<file path="config.mk">
export PLATFORM = asap7
export DESIGN_NAME = tmp_decim
export DESIGN_NICKNAME = d
export VERILOG_FILES = /design/src/rtl/tmp_decim.sv
export SDC_FILE = /design/constraint.sdc
export NUM_CORES = 1
export LEC_CHECK = 0
export BUFFER_PORTS_ARGS = -buffer_cell BUFx2_ASAP7_75t_R
export CAP_MARGIN = 15
export CORE_MARGIN = 1.5
export CORE_UTILIZATION = 55
export CORNER = BC
export DETAILED_ROUTE_END_ITERATION = 10
export PLACE_DENSITY_LB_ADDON = 0.3
export REMOVE_ABC_BUFFERS = 1
export SYNTH_ARGS = -nofsm -noshare
export SYNTH_HDL_FRONTEND = slang
export SYNTH_SLANG_ARGS = --single-unit
</file>
<file path="constraint.sdc">
# times in ps, capacitances in fF
create_clock -name clk -period 320 [get_ports clk]
set_input_delay 16 -clock clk [delete_from_list [all_inputs] [get_ports clk]]
set_output_delay 16 -clock clk [all_outputs]
set_load 5 [all_outputs]
</file>
<file path="src/rtl/tmp_decim.sv">
// tmp_decim: decimator for the temperature-sensor comparator stream.
// It drops DISCARD start-up decisions, then counts the ones over
// 2^OSR_LOG2 decisions. The count is presented on a valid/ready output.
// Single-shot and continuous modes are supported, as are abort and a
// sticky overrun flag.
module tmp_decim #(
  parameter int OSR_LOG2 = 8,
  parameter int DISCARD  = 4
) (
  input  logic              clk,
  input  logic              reset,
  input  logic              start,
  input  logic              abort,
  input  logic              cont,
  input  logic              sample_en,
  input  logic              sample_bit,
  output logic [OSR_LOG2:0] dout,
  output logic              out_valid,
  input  logic              out_ready,
  output logic              busy,
  output logic              overrun
);

  localparam int CW = OSR_LOG2 + 1;
  // Sample count at which the current strobe completes the window.
  localparam logic [CW-1:0] LAST      = CW'((1 << OSR_LOG2) - 1);
  localparam logic [3:0]    DISC_INIT = 4'(DISCARD);

  typedef enum logic [1:0] {
    S_IDLE   = 2'd0,
    S_SETTLE = 2'd1,
    S_ACCUM  = 2'd2,
    S_DONE   = 2'd3
  } state_t;

  state_t          state_q, state_d;
  logic [3:0]      disc_q, disc_d;
  logic [CW-1:0]   cnt_q, cnt_d;
  logic [CW-1:0]   ones_q, ones_d;
  logic [CW-1:0]   dout_q, dout_d;
  logic            vld_q, vld_d;
  logic            ovr_q, ovr_d;
  logic [CW-1:0]   bit_ext;

  assign bit_ext   = {{OSR_LOG2{1'b0}}, sample_bit};
  assign dout      = dout_q;
  assign out_valid = vld_q;
  assign overrun   = ovr_q;
  assign busy      = (state_q == S_SETTLE) || (state_q == S_ACCUM);

  // State and datapath registers, all cleared by the asynchronous reset.
  always_ff @(posedge clk or posedge reset) begin
    if (reset) begin
      state_q <= S_IDLE;
      disc_q  <= '0;
      cnt_q   <= '0;
      ones_q  <= '0;
      dout_q  <= '0;
      vld_q   <= 1'b0;
      ovr_q   <= 1'b0;
    end else begin
      state_q <= state_d;
      disc_q  <= disc_d;
      cnt_q   <= cnt_d;
      ones_q  <= ones_d;
      dout_q  <= dout_d;
      vld_q   <= vld_d;
      ovr_q   <= ovr_d;
    end
  end

  // Next-state logic.
  // The accept clears valid first, so a result loading on the same edge
  // still wins. Abort overrides everything except the output registers.
  always_comb begin
    state_d = state_q;
    disc_d  = disc_q;
    cnt_d   = cnt_q;
    ones_d  = ones_q;
    dout_d  = dout_q;
    vld_d   = vld_q;
    ovr_d   = ovr_q;

    if (vld_q && out_ready) begin
      vld_d = 1'b0;
    end

    if (abort) begin
      state_d = S_IDLE;
      disc_d  = '0;
      cnt_d   = '0;
      ones_d  = '0;
    end else begin
      case (state_q)
        S_IDLE, S_DONE: begin
          if (start) begin
            cnt_d   = '0;
            ones_d  = '0;
            ovr_d   = 1'b0;
            disc_d  = DISC_INIT;
            state_d = (DISCARD == 0) ? S_ACCUM : S_SETTLE;
          end
        end
        S_SETTLE: begin
          if (sample_en) begin
            if (disc_q <= 4'd1) begin
              disc_d  = '0;
              state_d = S_ACCUM;
            end else begin
              disc_d = disc_q - 4'd1;
            end
          end
        end
        S_ACCUM: begin
          if (sample_en) begin
            if (cnt_q == LAST) begin
              dout_d = ones_q + bit_ext;
              vld_d  = 1'b1;
              if (vld_q && !out_ready) begin
                ovr_d = 1'b1;
              end
              cnt_d   = '0;
              ones_d  = '0;
              state_d = cont ? S_ACCUM : S_DONE;
            end else begin
              cnt_d  = cnt_q + 1'b1;
              ones_d = ones_q + bit_ext;
            end
          end
        end
        default: state_d = S_IDLE;
      endcase
    end
  end

endmodule

</file>
==> flow_metrics.tcl, run 1 <==
set metrics [dict create \
    status "finished clean" \
    p_leak_nw 16.6 \
    cp_slowest_stage_delay_ps 66 \
    seq_power_share_pct 32.4 \
    cp-end-kind "register" \
    ff2ff_setup_slack_ps 43 \
    finClkSkew_ps 3.56 \
    layoutNonFillerInstCount 322 \
    min_to "overrun$_DFFE_PP0P_" \
    yosys-top-cells-area "DFFASRHQNx1 44%, OAI21x1 6.6%, AO21x1 4.6%, INVx1 3.9%, XNOR2x2 3.7%" \
    cts_resized 0 \
    relSlewSlack_pct 32.8 \
    cpMaxStageDelayCell "OR3x1" \
    grt_overflow_total 0 \
    synth.top_cell.area_share_pct 43.9 \
    ys.flop_type "DFFASRHQNx1" \
    finalCriticalPeriod_ps 277 \
    fillers 324 \
    grtUsageTotal_pct 5.73 \
    insertion_delay_ps 38 \
    synth_comb_area_leader "compound AO/OA/AOI/OAI gates" \
    setup_viol 0 \
    r2r-end "dout[8]$_DFFE_PP0P_" \
    ios 20 \
    cts_root_buf "BUFx2" \
    synth_common_cells "35 x DFFASRHQNx1, 27 x INVx1, 17 x OAI21x1" \
    holdWs_ps 3.94 \
    worstSetupPathType "reg -> reg" \
    routedWlPerCell_um 1.52 \
    cts_tree "built" \
    power.internal_mw 0.271 \
    hold_viol 0 \
    drc 0 \
    nets 275 \
    place_area_um2 33.9 \
    finalWirelength_um 488 \
    hpwl_um 364 \
    insertedDiodeCount 0 \
    grt_max_degree 36 \
    initialDrtViolationCount 66 \
    dpl.cell_count 311 \
    cap_violations 0 \
    ys_ff_latch 35 \
    r2r_cells 5 \
    worstHoldPathType "in -> reg" \
    drive_above_1_share_pct 26.5 \
    rows 27 \
    die_height_um 10.4 \
    core_um2 53.9 \
    grt_pass1_vias 1943 \
    die_w_um 10.4 \
    port_buffers 19 \
    critical_path_required_ps 345 \
    synth_top_cell_by_area "DFFASRHQNx1" \
    clkSinkCount 35 \
    p_sw_share_pct 41.2 \
    timing.final.ws_setup_ps 42.8 \
    ys_async_sr_fraction_pct 100 \
    htree_levels 2 \
    drv_slew 0 \
    crit_arrival_ps 303 \
    dp_slack_ps 47.3 \
    syn_area_um2 30.2 \
    worstPathCellList "OR5x2 -> OR5x1 -> OR3x1 -> NAND2x1 -> OA21x2" \
    grt_pass1_wl_um 835 \
    synth_fa_ha_area_share_pct 0 \
    syn2layout_area_growth_pct 15.6 \
    ctsHoldBuffers 3 \
    r2r_start "cnt_q[1]$_DFFE_PP0P_" \
    setup-tns-final_ps 0 \
    vias 2046 \
    clk_pin_slew_ps 24 \
    crit_family "simple AND/OR/NAND/NOR gates" \
    ant_nets 0 \
    path_max_fanout 18 \
    postCtsSetupBuffers 0 \
    critPathBufInv 0 \
    hold_depth 3 \
    gp_congestion 0.513 \
    power.switching_mw 0.190 \
    worst_pin_slew_ps 215 \
    finalCritPeriodShare_pct 86.6 \
    start_util_pct 56.1 \
    via_per_inst 6.35 \
    max_freq_ghz 3.61 \
    syn_area_per_cell_um2 0.143 \
    power_density_nw_per_um2 13200 \
    clk_path_buf_depth 2 \
    critical_path.startpoint "cnt_q[1]$_DFFE_PP0P_" \
    synth_cell_types 35 \
    synth_cells 211 \
    die-area_um2 108 \
    yosysMostFrequentCell "DFFASRHQNx1" \
    synth_warnings 1 \
    synth-compound-area-share_pct 23.1 \
    synth-xor-area-share_pct 4.77 \
    worstHoldStart "abort" \
    p_clk_share_pct 24.8 \
    rsz0062_at_grt "no" \
    peakVddDrop_uv 2240 \
    fin_area_um2 34.9 \
    cts_buffers 5 \
    synth_simple_gate_area_share_pct 20.3 \
    yosysSeqAreaShare_pct 43.9 \
    power_frac_comb_pct 42.9 \
    startpoint_type "register" \
    dr.pass1.iters 2 \
]
[worst reg2reg max path, stage delays in order (launching register included)]
cell and delay [ps]:
DFFASRHQNx1 54, OR5x2 51, OR5x1 50, OR3x1 66, NAND2x1 26, OA21x2 18
[power by group through the flow]
| stage | logic (mW) | clock network [mW] | registers [mW] |
|---|---|---|---|
| after floorplan | 0.159 | 0 | 0.158 |
| after global placement | 0.194 | 0 | 0.152 |
| after detailed placement | 0.196 | 0 | 0.153 |
| after CTS | 0.197 | 0.116 | 0.149 |
| after global routing | 0.206 | 0.120 | 0.151 |
| final | 0.198 | 0.114 | 0.149 |
[cell families (layout without fill, tap and decap cells)]
group	Yosys count	after routing
buffers and inverters	38	61
other	1	35
AO/OA/AOI/OAI	64	64
AND/OR/NAND/NOR	64	64
XOR/XNOR	9	9
flip-flops	35	35
[final cells by class]
type	count	area, µm²	share of cell area, %
tie cells	35	1.53	4.38
clock buffers	7	0.773	2.21
clock inverters	1	0.0729	0.209
flip-flops and latches	35	13.3	38.0
inverters	27	1.18	3.38
well taps	54	1.57	4.51
multi-input cells	137	14.6	41.8
repair buffers	26	1.95	5.59
[flip-flops by register name, summed over array words and instances, names as in the netlist]
signal,cells
cnt_q,9
disc_q,4
dout,9
ones_q,9
out_valid,1
overrun,1
state_q,2
[layer usage]
| metal | routed length [µm] | GRT usage (%) |
|---|---|---|
| M3 | 257 | 12.4 |
| M2 | 188 | 11.8 |
| M7 | 0 | 0 |
| M6 | 0 | 0 |
| M5 | 13 | 1.60 |
| M4 | 28 | 1.80 |
[worst max-delay path by stage]
stage	to	cells after the start	slack, ps
after detailed placement	dout[8]$_DFFE_PP0P_	5	47
after CTS	dout[6]$_DFFE_PP0P_	5	43
after floorplan	dout[6]$_DFFE_PP0P_	5	51
final	dout[8]$_DFFE_PP0P_	5	43
after global placement	dout[8]$_DFFE_PP0P_	5	51
after global routing	dout[6]$_DFFE_PP0P_	5	36
[per-stage QoR]
step	total power [mW]	utilization [%]
floorplan	0.318	-
global placement	0.346	62.8
detailed placement	0.349	62.8
CTS	0.462	64.8
global route	0.477	64.8
finish	0.461	64.8
[cell usage in the layout (no fill, tap or decap), types with 2 or more instances in the layout]
cell type    synthesis  final
NAND2x1             10     10
AOI21x1              9      9
XOR2x2               2      2
NOR2x1               9      9
BUFx3                1      4
AND2x2               5      5
AO21x1              16     16
BUFx2                7     27
INVx1               27     27
OA211x2              2      2
TIEHIx1              1     35
NAND3x1              2      2
AO21x2               6      6
OA21x2               9      9
OAI21x1             17     17
DFFASRHQNx1         35     35
AND3x1              12     12
AND4x1               2      2
OR5x1                2      2
OR3x1                9      9
OR4x1                7      7
XNOR2x2              7      7
Note: power is estimated with default switching activity, not from simulation.
==> run 2, diff against run 1 <==
- BUFFER_PORTS_ARGS: -buffer_cell BUFx2_ASAP7_75t_R -> not set
- DONT_BUFFER_PORTS: not set -> 1
==> flow_metrics.tcl, run 2 (synthesized netlist as in run 1, its figures left out) <==
set metrics [dict create \
    grtUsageTotal_pct 5.77 \
    relSlewSlack_pct 33.6 \
    min_to "ones_q[0]$_DFFE_PP0P_" \
    worstHoldPathType "in -> reg" \
    vias 1990 \
    finClkSkew_ps 3.55 \
    finalCriticalPeriod_ps 280 \
    grt_max_degree 36 \
    ant_nets 0 \
    power_density_nw_per_um2 13300 \
    via_per_inst 6.52 \
    routedWlPerCell_um 1.59 \
    worstHoldStart "sample_bit" \
    start_util_pct 56.1 \
    finalCritPeriodShare_pct 87.4 \
    r2r-end "cnt_q[2]$_DFFE_PP0P_" \
    grt_overflow_total 0 \
    dp_slack_ps 46.3 \
    die_w_um 10.4 \
    insertion_delay_ps 37 \
    p_leak_nw 15.5 \
    core_um2 53.9 \
    cp_slowest_stage_delay_ps 80 \
    startpoint_type "register" \
    cts_root_buf "BUFx2" \
    gp_congestion 0.522 \
    p_sw_share_pct 41.0 \
    cp-end-kind "register" \
    dr_wl_m3_um 247 \
    syn2layout_area_growth_pct 11.4 \
    port_buffers 0 \
    cap_violations 0 \
    fin_area_um2 33.7 \
    clk_path_buf_depth 2 \
    drv_slew 0 \
    die-area_um2 108 \
    setup_viol 0 \
    dr.pass1.iters 2 \
    initialDrtViolationCount 88 \
    dr_wl_m4_um 44 \
    worstPathCellList "INVx1 -> AO21x1 -> AOI211x1 -> AO21x1 -> OA211x2" \
    peakVddDrop_uv 2680 \
    drt-m2-wl_um 171 \
    ff2ff_setup_slack_ps 40 \
    cts_resized 0 \
    critical_path_required_ps 353 \
    die_height_um 10.4 \
    final_cell_mix "35 x DFFASRHQNx1, 35 x TIEHIx1, 27 x INVx1" \
    path_max_fanout 19 \
    setup-tns-final_ps 0 \
    cts_tree "built" \
    cpMaxStageDelayCell "AOI211x1" \
    power.internal_mw 0.265 \
    ios 20 \
    critical_path.startpoint "state_q[1]$_DFFE_PP0P_" \
    holdWs_ps 1.55 \
    timing.final.ws_setup_ps 40.2 \
    clkSinkCount 35 \
    hold_depth 3 \
    nets 259 \
    power_frac_comb_pct 42.0 \
    worstSetupPathType "reg -> reg" \
    rsz0062_at_grt "no" \
    hpwl_um 343 \
    r2r_start "state_q[1]$_DFFE_PP0P_" \
    layoutNonFillerInstCount 305 \
    max_freq_ghz 3.57 \
    cts_buffers 5 \
    rows 27 \
    power.switching_mw 0.184 \
    finalWirelength_um 484 \
    cpMostUsedCell "AO21x1" \
    place_area_um2 32.3 \
    drive_above_1_share_pct 21.5 \
    clk_pin_slew_ps 24 \
    hold_viol 0 \
    dpl.cell_count 290 \
    grt_pass1_vias 1828 \
    grt_pass1_wl_um 837 \
    insertedDiodeCount 0 \
    worst_pin_slew_ps 212 \
    crit_arrival_ps 312 \
    p_clk_share_pct 24.4 \
    drc 0 \
    htree_levels 2 \
    status "finished clean" \
    seq_power_share_pct 33.6 \
    r2r_cells 5 \
]
## run 2: cell count changes in the layout (fill, tap and decap cells not counted)
cell and change:
BUFx3 -2, BUFx2 -14, INVx3 -1
## run 2: layout make-up
type                    count  area (µm²)
well taps                  54        1.57
clock buffers               7       0.773
tie cells                  35        1.53
inverters                  27        1.18
flip-flops and latches     35        13.3
multi-input cells         137        14.6
repair buffers             10       0.758
fillers                   319        20.3
## run 2: critical path, delay by kind of cell (launching register included)
kind                   cells  cell delay (ps)
AO/OA/AOI/OAI              4              175
flip-flops                 1               62
buffers and inverters      1               33
## run 2: repair_timing
action / CTS / global route
setup buffers: 0 / 0
endpoints found under the hold margin: 14 / 0
hold buffers: 8 / 0
## run 2: power groups by stage
stage	Combinational, mW	Sequential, mW	Clock (mW)
after floorplan	0.159	0.158	0
after detailed placement	0.182	0.154	0
after global placement	0.181	0.154	0
after CTS	0.187	0.151	0.111
after global routing	0.197	0.152	0.116
final	0.189	0.151	0.110
## run 2: per-stage QoR
step                total power, mW  utilization (%)
floorplan                     0.318                -
global placement              0.335             59.9
detailed placement            0.336             59.9
CTS                           0.449             62.4
global route                  0.465             62.4
finish                        0.449             62.4
## run 2: worst max-delay path by stage
stage	end	slack [ps]	cells after the start
global placement	cnt_q[2]$_DFFE_PP0P_	53	5
global route	cnt_q[2]$_DFFE_PP0P_	34	5
finish	cnt_q[2]$_DFFE_PP0P_	40	5
floorplan	dout[6]$_DFFE_PP0P_	51	5
CTS	cnt_q[2]$_DFFE_PP0P_	42	5
detailed placement	cnt_q[2]$_DFFE_PP0P_	46	5
## run 2: routing by layer
| metal | global-route usage, % | share of wire [%] |
|---|---|---|
| M7 | 0 | 0 |
| M4 | 1.73 | 9.1 |
| M3 | 11.6 | 51 |
| M2 | 12.6 | 35 |
| M6 | 0 | 0 |
| M5 | 2.24 | 4.1 |
==> run 3, diff against run 2 <==
- CTS_BUF_LIST: not set -> BUFx4_ASAP7_75t_R BUFx8_ASAP7_75t_R
==> flow_metrics.tcl, run 3 (synthesized netlist as in run 1, its figures left out) <==
set metrics [dict create \
    ff2ff_setup_slack_ps 41 \
    final_cell_mix "35 x DFFASRHQNx1, 35 x TIEHIx1, 27 x INVx1" \
    power.switching_mw 0.184 \
    cpMostUsedCell "AO21x1" \
    setup_viol 0 \
    via_per_inst 6.53 \
    finalCritPeriodShare_pct 87.3 \
    grt_overflow_total 0 \
    start_util_pct 56.1 \
    cap_violations 0 \
    r2r-end "cnt_q[2]$_DFFE_PP0P_" \
    seq_power_share_pct 33.8 \
    finalCriticalPeriod_ps 279 \
    cts_buffers 5 \
    rows 27 \
    core_um2 53.9 \
    cts_tree "built" \
    syn2layout_area_growth_pct 11.5 \
    rsz0062_at_grt "no" \
    p_clk_share_pct 23.7 \
    cts_root_buf "BUFx4" \
    cp_slowest_stage_delay_ps 81 \
    r2r_start "state_q[1]$_DFFE_PP0P_" \
    insertedDiodeCount 0 \
    hpwl_um 343 \
    crit_arrival_ps 315 \
    place_area_um2 32.3 \
    cpMaxStageDelayCell "AOI211x1" \
    drc 0 \
    clk_pin_slew_ps 16 \
    layoutNonFillerInstCount 306 \
    nets 260 \
    fin_area_um2 33.7 \
    hold_viol 0 \
    power_density_nw_per_um2 13300 \
    routedWlPerCell_um 1.58 \
    peakVddDrop_uv 2710 \
    min_to "ones_q[0]$_DFFE_PP0P_" \
    gp_congestion 0.522 \
    status "finished clean" \
    grtUsageTotal_pct 5.75 \
    cp-end-kind "register" \
    grt_max_degree 36 \
    vias 1999 \
    p_leak_nw 15.5 \
    port_buffers 0 \
    hold_depth 3 \
    relSlewSlack_pct 34.0 \
    power_frac_comb_pct 42.5 \
    utilization_pct 62.5 \
    startpoint_type "register" \
    htree_levels 2 \
    initialDrtViolationCount 85 \
    holdWs_ps 2.53 \
    finalWirelength_um 483 \
    clk_path_buf_depth 2 \
    path_max_fanout 19 \
    critical_path_required_ps 355 \
    drive_above_1_share_pct 21.8 \
    worst_pin_slew_ps 211 \
    die_height_um 10.4 \
    ios 20 \
    ant_nets 0 \
    die_w_um 10.4 \
    worstPathCellList "INVx1 -> AO21x1 -> AOI211x1 -> AO21x1 -> OA211x2" \
    insertion_delay_ps 41 \
    power.internal_mw 0.263 \
    fillers 319 \
    clkSinkCount 35 \
    worstSetupPathType "reg -> reg" \
    worstHoldStart "sample_bit" \
    p_sw_share_pct 41.2 \
    worstHoldPathType "in -> reg" \
    finClkSkew_ps 2.47 \
    dpl.cell_count 290 \
    grt_pass1_wl_um 835 \
    max_freq_ghz 3.58 \
    dr.pass1.iters 2 \
    drv_slew 0 \
    grt_pass1_vias 1826 \
    die-area_um2 108 \
    r2r_cells 5 \
    setup-tns-final_ps 0 \
]
## run 3: cell count changes in the layout (fill, tap and decap cells not counted), sizes merged
cell,previous run,this run
INV,27,28
## run 3: through the flow
stage	worst slack [ps]	power, mW
finish	40.6	0.447
global route	35.3	0.463
CTS	43.6	0.447
detailed placement	46.3	0.336
global placement	53.0	0.335
floorplan	51.1	0.318
## run 3: area by class of cell
cell class                 instances  area [µm²]  share of cell area (%)
multi-input combinational        137        14.6                    43.3
tie                               35        1.53                    4.54
tap                               54        1.57                    4.67
clock buffer                       6       0.685                    2.03
inverter                          27        1.18                    3.50
clock inverter                     1      0.0583                   0.173
sequential                        35        13.3                    39.3
timing repair buffer              11       0.831                    2.46
## run 3: worst max-delay path, delay by kind of cell (launching register included)
family,cells,cell delay (ps)
AOI/OAI and AO/OA,4,175
DFF,1,60
buffers and inverters,1,33
## run 3: per-layer routing
layer	track usage [%]	share of wire, %	vias up	wire length [µm]
M2	12.4	35	1106	171
M5	2.01	3.9	0	19
M1	-	-	765	-
M7	0	0	-	0
M3	11.6	50	109	243
M4	2.06	9.9	19	48
M6	0	0	0	0
## run 3: worst max-delay path by stage
stage / from / end / cells after the start / slack, ps
2_1_floorplan: cnt_q[0]$_DFFE_PP0P_ / dout[6]$_DFFE_PP0P_ / 5 / 51
5_1_grt: state_q[1]$_DFFE_PP0P_ / cnt_q[2]$_DFFE_PP0P_ / 5 / 35
3_5_place_dp: state_q[1]$_DFFE_PP0P_ / cnt_q[2]$_DFFE_PP0P_ / 5 / 46
3_3_place_gp: state_q[1]$_DFFE_PP0P_ / cnt_q[2]$_DFFE_PP0P_ / 5 / 53
6_report: state_q[1]$_DFFE_PP0P_ / cnt_q[2]$_DFFE_PP0P_ / 5 / 41
4_1_cts: state_q[1]$_DFFE_PP0P_ / cnt_q[2]$_DFFE_PP0P_ / 5 / 44
## run 3: what timing repair did
action                                  4_1_cts  5_1_grt
hold endpoints to repair                     14        0
setup buffers                                 0        0
endpoints found under the setup margin        0        0
resized for setup                             0        0
hold buffers                                  9        0
## run 3: power by group through the flow
| stage | clock, mW | sequential (mW) | combinational [mW] |
|---|---|---|---|
| 6_report | 0.106 | 0.151 | 0.190 |
| 5_1_grt | 0.112 | 0.153 | 0.198 |
| 4_1_cts | 0.107 | 0.151 | 0.189 |
| 3_5_place_dp | 0 | 0.154 | 0.182 |
| 3_3_place_gp | 0 | 0.154 | 0.181 |
| 2_1_floorplan | 0 | 0.158 | 0.159 |
